`src/rtl/bram_read_arbiter.sv`:
```
// Two-requester burst read arbiter for a BRAM read port: round-robin grant,
// address sequencing, and a per-beat id/last tag pipeline matched to BRAM latency.
module bram_read_arbiter #(
    parameter int ADDR_W = 10,
    parameter int DATA_W = 128,
    parameter int RD_LAT = 1
) (
    input  logic              clock,
    input  logic              rst_n,
    input  logic              req0_valid,
    output logic              req0_ready,
    input  logic [ADDR_W-1:0] req0_addr,
    input  logic [ADDR_W-1:0] req0_len,
    input  logic              req1_valid,
    output logic              req1_ready,
    input  logic [ADDR_W-1:0] req1_addr,
    input  logic [ADDR_W-1:0] req1_len,
    output logic              bram_en,
    output logic [ADDR_W-1:0] bram_addr,
    input  logic [DATA_W-1:0] bram_dout,
    output logic              rd_valid,
    output logic              rd_id,
    output logic              rd_last,
    output logic [DATA_W-1:0] rd_data,
    output logic              busy,
    output logic              dbg_state
);

    typedef enum logic {IDLE = 1'b0, BURST = 1'b1} state_t;

    localparam logic [ADDR_W-1:0] ONE = ADDR_W'(1);

    state_t            state;
    state_t            state_nxt;
    logic              last_gnt;
    logic              gnt_id;
    logic              hs;
    logic [ADDR_W-1:0] addr_q;
    logic [ADDR_W-1:0] remain_q;
    logic              id_q;
    logic              issue_last;
    logic [RD_LAT-1:0] tag_v;
    logic [RD_LAT-1:0] tag_id;
    logic [RD_LAT-1:0] tag_last;
    logic [RD_LAT-1:0] tag_v_d;
    logic [RD_LAT-1:0] tag_id_d;
    logic [RD_LAT-1:0] tag_last_d;

    // Handshake: a request transfers in any cycle where valid and ready are both
    // high; ready is only offered in IDLE, to one requester, and never in reset.
    always_comb begin
        state_nxt  = state;
        hs         = 1'b0;
        req0_ready = 1'b0;
        req1_ready = 1'b0;
        if (req0_valid && req1_valid) gnt_id = ~last_gnt;
        else                          gnt_id = req1_valid;
        case (state)
            IDLE: begin
                if (rst_n && (req0_valid || req1_valid)) begin
                    hs         = 1'b1;
                    req0_ready = ~gnt_id;
                    req1_ready = gnt_id;
                    state_nxt  = BURST;
                end
            end
            BURST: begin
                if (remain_q == '0) state_nxt = IDLE;
            end
        endcase
    end

    always_ff @(posedge clock or negedge rst_n) begin
        if (!rst_n) begin
            state    <= IDLE;
            last_gnt <= 1'b1;
            id_q     <= 1'b0;
            addr_q   <= '0;
            remain_q <= '0;
        end else begin
            state <= state_nxt;
            if (hs) begin
                last_gnt <= gnt_id;
                id_q     <= gnt_id;
                addr_q   <= gnt_id ? req1_addr : req0_addr;
                remain_q <= gnt_id ? req1_len : req0_len;
            end else if (state == BURST) begin
                addr_q   <= addr_q + ONE;
                remain_q <= remain_q - ONE;
            end
        end
    end

    assign bram_en    = (state == BURST);
    assign bram_addr  = addr_q;
    assign issue_last = (state == BURST) && (remain_q == '0);
    assign dbg_state  = (state == BURST);

    // Tags enter at issue time and emerge RD_LAT cycles later alongside the data.
    if (RD_LAT > 1) begin : g_deep
        assign tag_v_d    = {tag_v[RD_LAT-2:0], bram_en};
        assign tag_id_d   = {tag_id[RD_LAT-2:0], id_q};
        assign tag_last_d = {tag_last[RD_LAT-2:0], issue_last};
    end else begin : g_shallow
        assign tag_v_d    = bram_en;
        assign tag_id_d   = id_q;
        assign tag_last_d = issue_last;
    end

    always_ff @(posedge clock or negedge rst_n) begin
        if (!rst_n) begin
            tag_v    <= '0;
            tag_id   <= '0;
            tag_last <= '0;
        end else begin
            tag_v    <= tag_v_d;
            tag_id   <= tag_id_d;
            tag_last <= tag_last_d;
        end
    end

    assign rd_valid = tag_v[RD_LAT-1];
    assign rd_id    = tag_id[RD_LAT-1];
    assign rd_last  = tag_last[RD_LAT-1];
    assign rd_data  = rd_valid ? bram_dout : '0;
    assign busy     = (state == BURST) || (|tag_v);

endmodule
```
`config.mk`:
```
export PLATFORM = asap7
export DESIGN_NAME = bram_read_arbiter
export DESIGN_NICKNAME = d
export VERILOG_FILES = /design/src/rtl/bram_read_arbiter.sv
export SDC_FILE = /design/constraint.sdc
export NUM_CORES = 1
export LEC_CHECK = 0
export ABC_AREA = 1
export BUFFER_PORTS_ARGS = -buffer_cell BUFx4_ASAP7_75t_R
export CAP_MARGIN = 20
export CORE_AREA = 0.5 0.5 10.8 11
export CORNER = BC
export CTS_BUF_LIST = BUFx4_ASAP7_75t_R
export CTS_CLUSTER_SIZE = 20
export DETAILED_ROUTE_END_ITERATION = 7
export DIE_AREA = 0 0 11.3 11.5
export PLACE_DENSITY = 0.84
export REMOVE_ABC_BUFFERS = 1
export SLEW_MARGIN = 20
export SYNTH_ARGS = -nofsm -noshare
export SYNTH_HDL_FRONTEND = slang
export SYNTH_SLANG_ARGS = --single-unit
```
`constraint.sdc`:
```
# times in ps, capacitances in fF
create_clock -name clock -period 210 [get_ports clock]
set_input_delay 21 -clock clock [delete_from_list [all_inputs] [get_ports clock]]
set_output_delay 21 -clock clock [all_outputs]
set_load 2 [all_outputs]
```
==> run_results.csv, run 1 <==
group,metric,value,unit
pwr,p_leak,60.2,nW
clock_network,cts_max_level,1,
die,die_w,11.3,um
run,cap_viol_max_count,0,
setup_path,worst_ep_arrival_time,186,ps
clock_network,cts_inserted_buffers,3,
synth,synth_xor_area_frac,0.00775,
drt,ant_nets,0,
synth,seq_area_frac_synth,0.238,
place,port_buffers,317,
synth,netlist_area,41.4,um2
synth,yosys.area_share.simple,0.464,
setup_path,path_common_cell,"BUFx6f",
timing,slew_violations,0,
die,die_y,11.5,um
timing,hold_slack,0.691,ps
die,start_util,0.393,
drt,wire_per_inst,2.41,um
place,dp.final_hpwl,1.64,mm
finish,nFillCells,558,
place,place_area,76.1,um2
synth,synth_top_cell_area_share,0.281,
synth,synth.area.top_cells,"AND2x2 (28%), DFFASRHQNx1 (24%), AOI21x1 (10%), NAND2x1 (5.5%), AND3x1 (4.7%)",
timing,fin_skew,2.45,ps
clock_network,clock_sinks,26,
clock_network,insertion_delay,42,ps
synth,synth_top_flop_cell,"DFFASRHQNx1",
synth,synthTopCellsByCount,"AND2x2 (133), AOI21x1 (37), INVx1 (29)",
min_path,hold_path.class,"input port to flip-flop",
die,core,105,um2
timing,fmax,4840,MHz
timing,tns,0,ps
timing,worstMarginPinSlew,63.9,ps
place,place_inst,775,
setup_path,cp-start-kind,"flip-flop",
pwr,power.density,21800,mW/mm2
synth,synth.most_common_cell,"AND2x2",
synth,synth-compound-area-share,0.197,
timing,period_minus_slack,207,ps
drt,routed_via_density,6.25,
clock_network,cts_tree,"built",
finish,final_area,80.3,um2
timing,period_share,0.984,
setup_path,cp.required,189,ps
timing,hold_violations,0,
grt,grt_max_degree,47,
drt,drt_first_pass_iters,3,
finish,area_growth_syn_to_layout,94.2,%
finish,diodes,0,
setup_path,end_kind,"output port",
drt,remaining_drc_errors,0,
die,rows,38,
place,place.gp.congestion,0.626,
synth,syn_area_per_cell,0.112,um2
finish,layout-drive-gt1-share,0.697,
timing,setup_violations,0,
synth,synth_warnings,1,
setup_path,worstPathCellList,"INVx3 -> BUFx6f -> BUFx6f -> AND2x2 -> BUFx4",
timing,setup_ws,3.28,ps
clock_network,cts.clk_slew.worst_paths,23,ps
pwr,total_power,1.76,mW
drt,dr_total_vias,5110,
drt,drt_iter0_markers,64,
die,dieArea,130,um2
finish,stdcell_count,818,
setup_path,cpPeakStageDelay,51,ps
setup_path,crit_type,"flip-flop to output port",
synth,synth-seq-cells,26,
die,ios,318,
outcome,status,"completed",
synth,ys_async_sr_fraction,1.00,
timing,slew_headroom,0.800,
clock_network,cts-root-buf,"BUFx4",
synth,yosysTopAreaCell,"AND2x2",
place,pre_cts_slack,33.6,ps
drt,drt_wl_total,1.97,mm
grt,grt_first_pass_wirelength,2.77,mm
setup_path,crit_fanout,22,
grt,grt_usage,0.176,
setup_path,slowest_stage,"DFFASRHQNx1",
clock_network,clockBufferDepth,2,
grt,first_global_vias,4855,
pwr,ir_drop,9.50,mV
synth,ys_types,27,
finish,final_util,0.763,
grt,gr-total-overflow,0,
synth,synth_fa_ha_area_frac,0,
synth,synth_comb_area_leader,"simple AND/OR/NAND/NOR gates",
synth,synthCells,370,
finish,fin_nets,915,
-- cell usage in the layout (no fill, tap or decap) --
cell,count
INVx2,5
BUFx12f,1
NOR2x2,1
TIEHIx1,26
AND2x4,8
BUFx4,320
INVx1,28
AND2x6,1
OA21x2,1
XOR2x2,2
INVx3,2
BUFx3,24
DFFASRHQNx1,26
BUFx2,21
AND2x2,125
BUFx6f,5
NOR3x1,2
AND3x1,22
NAND3x1,7
AOI22x1,8
NAND2x2,1
NOR2x1,14
OR4x1,1
AOI21x1,37
AO21x1,16
NAND2x1,26
OAI21x1,10
OR3x1,2
-- path summary, 6_finish.rpt --
path | cells after the start | endpoint | start | slack, ps
worst max register to register | 7 | bram_addr[0] | bram_en | 24
min in group asynchronous | 2 | bram_addr[0] | rst_n | 1
worst min register to register | 1 | rd_id | id_q | 35
worst min-delay path | 3 | remain_q[4] | req1_len[4] | 0.7
worst max-delay path | 5 | rd_data[99] | rd_valid | 3
max in group asynchronous | 2 | last_gnt | rst_n | 178
-- report_power, final --
group | internal, mW | total, mW | leakage (nW) | switching [mW]
Sequential | 0.310 | 0.407 | 3.03 | 0.0970
Combinational | 0.704 | 1.25 | 56.9 | 0.546
Clock | 0.0363 | 0.0983 | 0.261 | 0.0620
Total | 1.05 | 1.76 | 60.2 | 0.704
-- cell type report --
type,count,area (um2),share of cell area
Tie cell,26,1.14,0.0142
Clock buffer,3,0.306,0.00381
Clock inverter,1,0.0583,0.000726
Tap cell,76,2.22,0.0276
Sequential cell,26,9.86,0.123
Timing Repair Buffer,368,37.0,0.460
Multi-Input combinational cell,284,28.2,0.351
Inverter,34,1.60,0.0200
-- state kept, by name (all words and copies together), names as in the netlist --
register   cells
rd_last        1
id_q           1
rd_id          1
rd_valid       1
bram_en        1
remain_q      10
bram_addr     10
last_gnt       1
-- routing by layer --
metal	global-route usage	part of all wire	vias up	routed length (um)
M7	0	0	-	0
M6	0	0	0	0
M5	0.0719	0.070	0	138
M4	0.117	0.20	165	404
M3	0.291	0.40	583	784
M2	0.401	0.33	2480	644
M1	-	-	1882	-
-- logic make-up (layout without fill, tap and decap cells) --
| logic type | after synthesis | count (layout) |
|---|---|---|
| AND/OR/NAND/NOR | 210 | 210 |
| AO/OA/AOI/OAI | 72 | 72 |
| buffers and inverters | 59 | 406 |
| flip-flops | 26 | 26 |
| XOR/XNOR | 2 | 2 |
| other | 1 | 26 |
-- worst max-delay path, delay by kind of cell, from the launching register on --
family	cells	cell delay, ps
buffers and inverters	4	68
AND/OR/NAND/NOR	1	19
flip-flops	1	51
-- what timing repair did --
item,in CTS,in global routing
pin swaps,1,2
gates resized for setup,3,11
endpoints found under the setup margin,50,33
hold endpoints to repair,11,0
hold buffers,21,0
setup buffers,7,11
(Power assumes the default switching activity.)
==> run 2: changes to the inputs <==
Settings changed: ABC_AREA 1 to unset, CORE_AREA 0.5 0.5 10.8 11 to 0.5 0.5 10.6 10.8, DIE_AREA 0 0 11.3 11.5 to 0 0 11.1 11.3, PLACE_DENSITY 0.84 to 0.82.
==> run 2 against run 1 <==
Net effect: routed wire length down 5.0%; critical path type unchanged; via count down 6.4%; sequential share of layout area up 1.0 points; flip-flop and latch count unchanged.
==> run_results.csv, run 2 <==
group,metric,value,unit
outcome,status,"completed",
synth,synth_warnings,1,
clock_network,cts-root-buf,"BUFx4",
grt,grt_max_degree,41,
synth,synth.most_common_cell,"AND2x2",
timing,slew_violations,0,
place,port_buffers,317,
setup_path,cp.required,189,ps
pwr,ir_drop,3.44,mV
setup_path,slowest_stage,"DFFASRHQNx1",
finish,layout-drive-gt1-share,0.772,
grt,grt_first_pass_wirelength,2.64,mm
place,place.gp.congestion,0.635,
place,dp.final_hpwl,1.60,mm
finish,final_common_cell,"BUFx4",
synth,synthCells,328,
synth,synth-seq-cells,26,
drt,drt_iter0_markers,132,
die,core,103,um2
finish,final_util,0.720,
timing,slew_headroom,0.719,
clock_network,cts_max_level,1,
finish,stdcell_count,755,
timing,hold_slack,7.44,ps
synth,synth.area.top_cells,"AND2x2 (34%), DFFASRHQNx1 (26%), AO21x1 (5.6%), BUFx2 (4.7%), INVx1 (2.8%)",
die,die_y,11.3,um
setup_path,worstPathCellList,"INVx3 -> BUFx10 -> AND2x2 -> BUFx4",
clock_network,clockBufferDepth,2,
drt,wire_per_inst,2.48,um
setup_path,crit_type,"flip-flop to output port",
pwr,power.density,7380,mW/mm2
synth,netlist_area,37.3,um2
synth,synth_top_flop_cell,"DFFASRHQNx1",
synth,synthTopCellsByCount,"AND2x2 (145), DFFASRHQNx1 (26), AO21x1 (24), BUFx2 (24), INVx1 (24)",
drt,wl_m3,662,um
die,dieArea,125,um2
grt,gr-total-overflow,0,
setup_path,crit_family,"buffers and inverters",
drt,wl_m4,469,um
grt,grt_usage,0.177,
setup_path,worst_ep_arrival_time,184,ps
finish,fin_nets,852,
timing,worstMarginPinSlew,89.9,ps
clock_network,insertion_delay,41,ps
die,rows,38,
clock_network,cts_tree,"built",
finish,final_area,74.2,um2
synth,seq_area_frac_synth,0.264,
drt,ant_nets,0,
place,place_area,72.3,um2
timing,setup_ws,5.28,ps
finish,area_growth_syn_to_layout,99.1,%
timing,period_minus_slack,205,ps
pwr,p_leak,57.1,nW
timing,hold_violations,0,
drt,dr_total_vias,4782,
timing,period_share,0.975,
drt,remaining_drc_errors,0,
drt,drt_wl_total,1.87,mm
setup_path,crit_fanout,40,
synth,synth_fa_ha_area_frac,0,
synth,synth_xor_area_frac,0.00860,
min_path,hold_path.class,"input port to async pin",
die,ios,318,
place,pre_cts_slack,11.5,ps
timing,fin_skew,2.32,ps
clock_network,cts.clk_slew.worst_paths,22,ps
run,cap_viol_max_count,0,
synth,ys_async_sr_fraction,1.00,
setup_path,end_kind,"output port",
clock_network,cts_inserted_buffers,3,
synth,yosysTopAreaCell,"AND2x2",
drt,wl_m2,598,um
synth,syn_area_per_cell,0.114,um2
setup_path,crit_buf_inv,3,
synth,synth_top_cell_area_share,0.340,
synth,yosys.area_share.simple,0.434,
clock_network,clock_sinks,26,
finish,final_cell_mix,"BUFx4 (320), AND2x2 (145), DFFASRHQNx1 (26), TIEHIx1 (26), AO21x1 (24)",
die,start_util,0.362,
die,die_w,11.1,um
synth,synth_comb_area_leader,"simple AND/OR/NAND/NOR gates",
timing,fmax,4880,MHz
grt,first_global_vias,4579,
synth,synth-compound-area-share,0.213,
setup_path,cpPeakStageDelay,50,ps
place,place_inst,733,
setup_path,cp-start-kind,"flip-flop",
finish,diodes,0,
drt,drt_first_pass_iters,4,
synth,ys_types,32,
drt,routed_via_density,6.33,
timing,rsz0062_at_grt,"false",
timing,setup_violations,0,
==> run 2: changes by cell type after synthesis, sizes merged, moves of 9 or more <==
cell	before	now
NOR2	15	2
INV	34	24
AND2	134	145
AND3	22	5
AOI21	37	4
OA21	1	10
NAND2	27	12
==> run 2: layout make-up <==
class	instances	area, um2
Tap cell	76	2.22
Fill cell	605	28.8
Inverter	24	1.08
Multi-Input combinational cell	252	24.4
Timing Repair Buffer	347	35.1
Tie cell	26	1.14
Clock buffer	3	0.306
Sequential cell	26	9.86
Clock inverter	1	0.0583
==> run 2: power breakdown <==
part / internal, mW / total [mW] / switching [mW]
clock: 0.0363 / 0.0953 / 0.0590
combinational: 0.225 / 0.327 / 0.102
sequential: 0.126 / 0.126 / 0
==> run 2: logic make-up after synthesis <==
group           Yosys count
simple gates            180
compound gates           70
buf+inv                  49
flops                    26
xor+xnor                  2
other cells               1
==> run 2: per-layer routing <==
layer | track usage | part of all wire | vias up
M4 | 0.171 | 0.25 | 159
M1 | - | - | 1752
M2 | 0.375 | 0.32 | 2323
M7 | 0 | 0 | -
M3 | 0.266 | 0.35 | 546
M5 | 0.0749 | 0.074 | 2
M6 | 0.00786 | 0.0016 | 0
==> run 2: stage by stage <==
step	TNS, ps	power [mW]
2_1_floorplan	-11821	0.230
3_3_place_gp	0	0.451
3_5_place_dp	0	0.450
4_1_cts	0	0.544
5_1_grt	0	0.561
6_report	0	0.548
==> run 2: final timing paths <==
path / from / cells after the start / to / slack (ps)
setup / recovery: rd_valid / 4 / rd_data[88] / 5
hold / removal: rst_n / 3 / bram_addr[1] / 7
setup reg to reg: remain_q[1] / 5 / remain_q[9] / 9
hold reg to reg: id_q / 1 / rd_id / 32
max in group asynchronous: rst_n / 3 / last_gnt / 179
min in group clock: req0_len[4] / 3 / remain_q[4] / 8
==> run 2: repair_timing <==
item / 4_1_cts / 5_1_grt
endpoints found under the setup margin: 9 / 86
setup buffers: 1 / 11
hold buffers: 4 / 2
pin swaps: 1 / 2
gates resized for setup: 1 / 1
hold endpoints to repair: 11 / 2
==> run 2: worst register-to-register path, stage delays in order (launching register included) <==
cell and delay (ps):
DFFASRHQNx1 55, AND4x2 37, AND5x2 36, AND4x2 31
OR2x2 17, AO221x2 15
==> run 3: changes to the inputs <==
Settings changed: CELL_PAD_IN_SITES_DETAIL_PLACEMENT set to 1, CELL_PAD_IN_SITES_GLOBAL_PLACEMENT set to 1, CORE_AREA 0.5 0.5 10.6 10.8 to 0.5 0.5 12.9 13.1, DIE_AREA 0 0 11.1 11.3 to 0 0 13.4 13.6, PLACE_DENSITY 0.82 to unset, PLACE_DENSITY_LB_ADDON set to 0.1, SKIP_LAST_GASP set to 1.
==> run 3 against run 2 <==
Net effect: design area rose by 0.49%; non-clock buffer count down 2; routed wire length decreased by 3.5%; die area increased by 45%; total power shrank 2.2%; global-route usage decreased by 5.9 points; final cell count grew 1.7%; worst setup slack better by 0.78 ps; sequential share of layout area decreased by 0.065 points; clock-buffer cell count unchanged; largest cell class unchanged; largest power group unchanged.
==> run_results.csv, run 3 (synthesized netlist as in run 2, its figures left out) <==
group,metric,value,unit
die,dieArea,182,um2
die,ios,318,
timing,tns,0,ps
timing,slew_violations,0,
drt,remaining_drc_errors,0,
place,pre_cts_slack,17.2,ps
clock_network,cts-root-buf,"BUFx4",
drt,routed_via_density,5.84,
pwr,p_leak,57.3,nW
timing,slew_headroom,0.773,
place,place_inst,752,
setup_path,cpPeakStageDelay,51,ps
die,die_y,13.6,um
finish,final_common_cell,"BUFx4",
grt,gr-total-overflow,0,
finish,diodes,0,
drt,dr_total_vias,4487,
place,port_buffers,317,
die,die_w,13.4,um
timing,rsz0062_at_grt,"true",
pwr,power.density,7190,mW/mm2
timing,fmax,4900,MHz
timing,setup_violations,0,
finish,layout-drive-gt1-share,0.772,
min_path,hold_path.class,"input port to flip-flop",
clock_network,cts_inserted_buffers,3,
setup_path,slowest_stage,"DFFASRHQNx1",
clock_network,clock_sinks,26,
place,dp.final_hpwl,1.58,mm
outcome,status,"completed",
run,cap_viol_max_count,0,
finish,fin_nets,850,
setup_path,crit_family,"buffers and inverters",
drt,drt_iter0_markers,81,
pwr,total_power,536,uW
grt,grt_max_degree,52,
setup_path,end_kind,"output port",
setup_path,crit_type,"flip-flop to output port",
drt,wl_m3,710,um
timing,hold_slack,1.01,ps
drt,wl_m4,297,um
drt,wire_per_inst,2.35,um
place,place.gp.congestion,0.599,
grt,first_global_vias,4619,
finish,area_growth_syn_to_layout,100,%
finish,final_cell_mix,"BUFx4 (320), AND2x2 (144), DFFASRHQNx1 (26), TIEHIx1 (26), AO21x1 (24)",
timing,setup_ws,6.06,ps
timing,hold_violations,0,
timing,fin_skew,1.93,ps
setup_path,cp.required,189,ps
clock_network,cts_max_level,1,
timing,period_minus_slack,204,ps
setup_path,crit_fanout,51,
drt,wl_m2,593,um
drt,drt_first_pass_iters,3,
setup_path,worst_ep_arrival_time,183,ps
grt,grt_first_pass_wirelength,2.61,mm
setup_path,cp-start-kind,"flip-flop",
drt,drt_wl_total,1.81,mm
clock_network,insertion_delay,40,ps
pwr,ir_drop,2.99,mV
grt,grt_usage,0.118,
timing,worstMarginPinSlew,72.5,ps
die,start_util,0.244,
clock_network,cts_tree,"built",
clock_network,clockBufferDepth,2,
clock_network,cts.clk_slew.worst_paths,20,ps
finish,stdcell_count,768,
die,rows,46,
timing,period_share,0.971,
drt,ant_nets,0,
die,core,153,um2
setup_path,crit_buf_inv,3,
setup_path,worstPathCellList,"INVx3 -> BUFx12f -> AND2x2 -> BUFx4",
## run 3: worst paths after layout
kind | to | start | depth (start not counted) | slack, ps
setup / recovery | rd_data[6] | rd_valid | 4 | 6
hold / removal | remain_q[1] | req1_len[1] | 2 | 1
setup reg to reg | remain_q[9] | remain_q[2] | 5 | 15
hold reg to reg | rd_id | id_q | 1 | 34
max in group asynchronous | last_gnt | rst_n | 3 | 169
min in group asynchronous | remain_q[0] | rst_n | 3 | 8
## run 3: worst reg2reg max path: cells and delay by family (launching register included)
kind,cells,stage delay [ps]
AO/OA/AOI/OAI,1,15
flip-flops,1,50
AND/OR/NAND/NOR,4,119
## run 3: stage by stage
stage / cell area, um2 / util
CTS: 73.7 / 0.482
global route: 74.6 / 0.488
floorplan: 36.5 / -
finish: 74.6 / 0.488
detailed placement: 73.0 / 0.477
global placement: 73.0 / 0.477
## run 3: report_power, final
group,leakage [nW],internal [mW],switching (mW)
clock,0.228,0.0348,0.0559
combinational,54.1,0.225,0.0947
sequential,2.95,0.126,0
total,57.3,0.385,0.151
## run 3: final cells by class
| cell class | instances | area [um2] |
|---|---|---|
| tie cells | 26 | 1.14 |
| clock buffers | 3 | 0.306 |
| well taps | 92 | 2.68 |
| fillers | 1107 | 78.3 |
| inverters | 24 | 1.09 |
| multi-input cells | 252 | 24.5 |
| repair buffers | 345 | 35.0 |
| flip-flops and latches | 26 | 9.86 |
## run 3: per-layer routing
metal  global-route usage  part of all wire
M7                      0                 0
M6                      0                 0
M5                 0.0801              0.11
M4                 0.0845              0.16
M3                  0.204              0.39
M2                  0.222              0.33
## run 3: what timing repair did
item | in CTS | in global routing
hold buffers | 4 | 0
endpoints found under the setup margin | 64 | 81
endpoints found under the hold margin | 10 | 0
setup buffers | 1 | 8
resized for setup | 3 | 3
pin swaps | 0 | 3
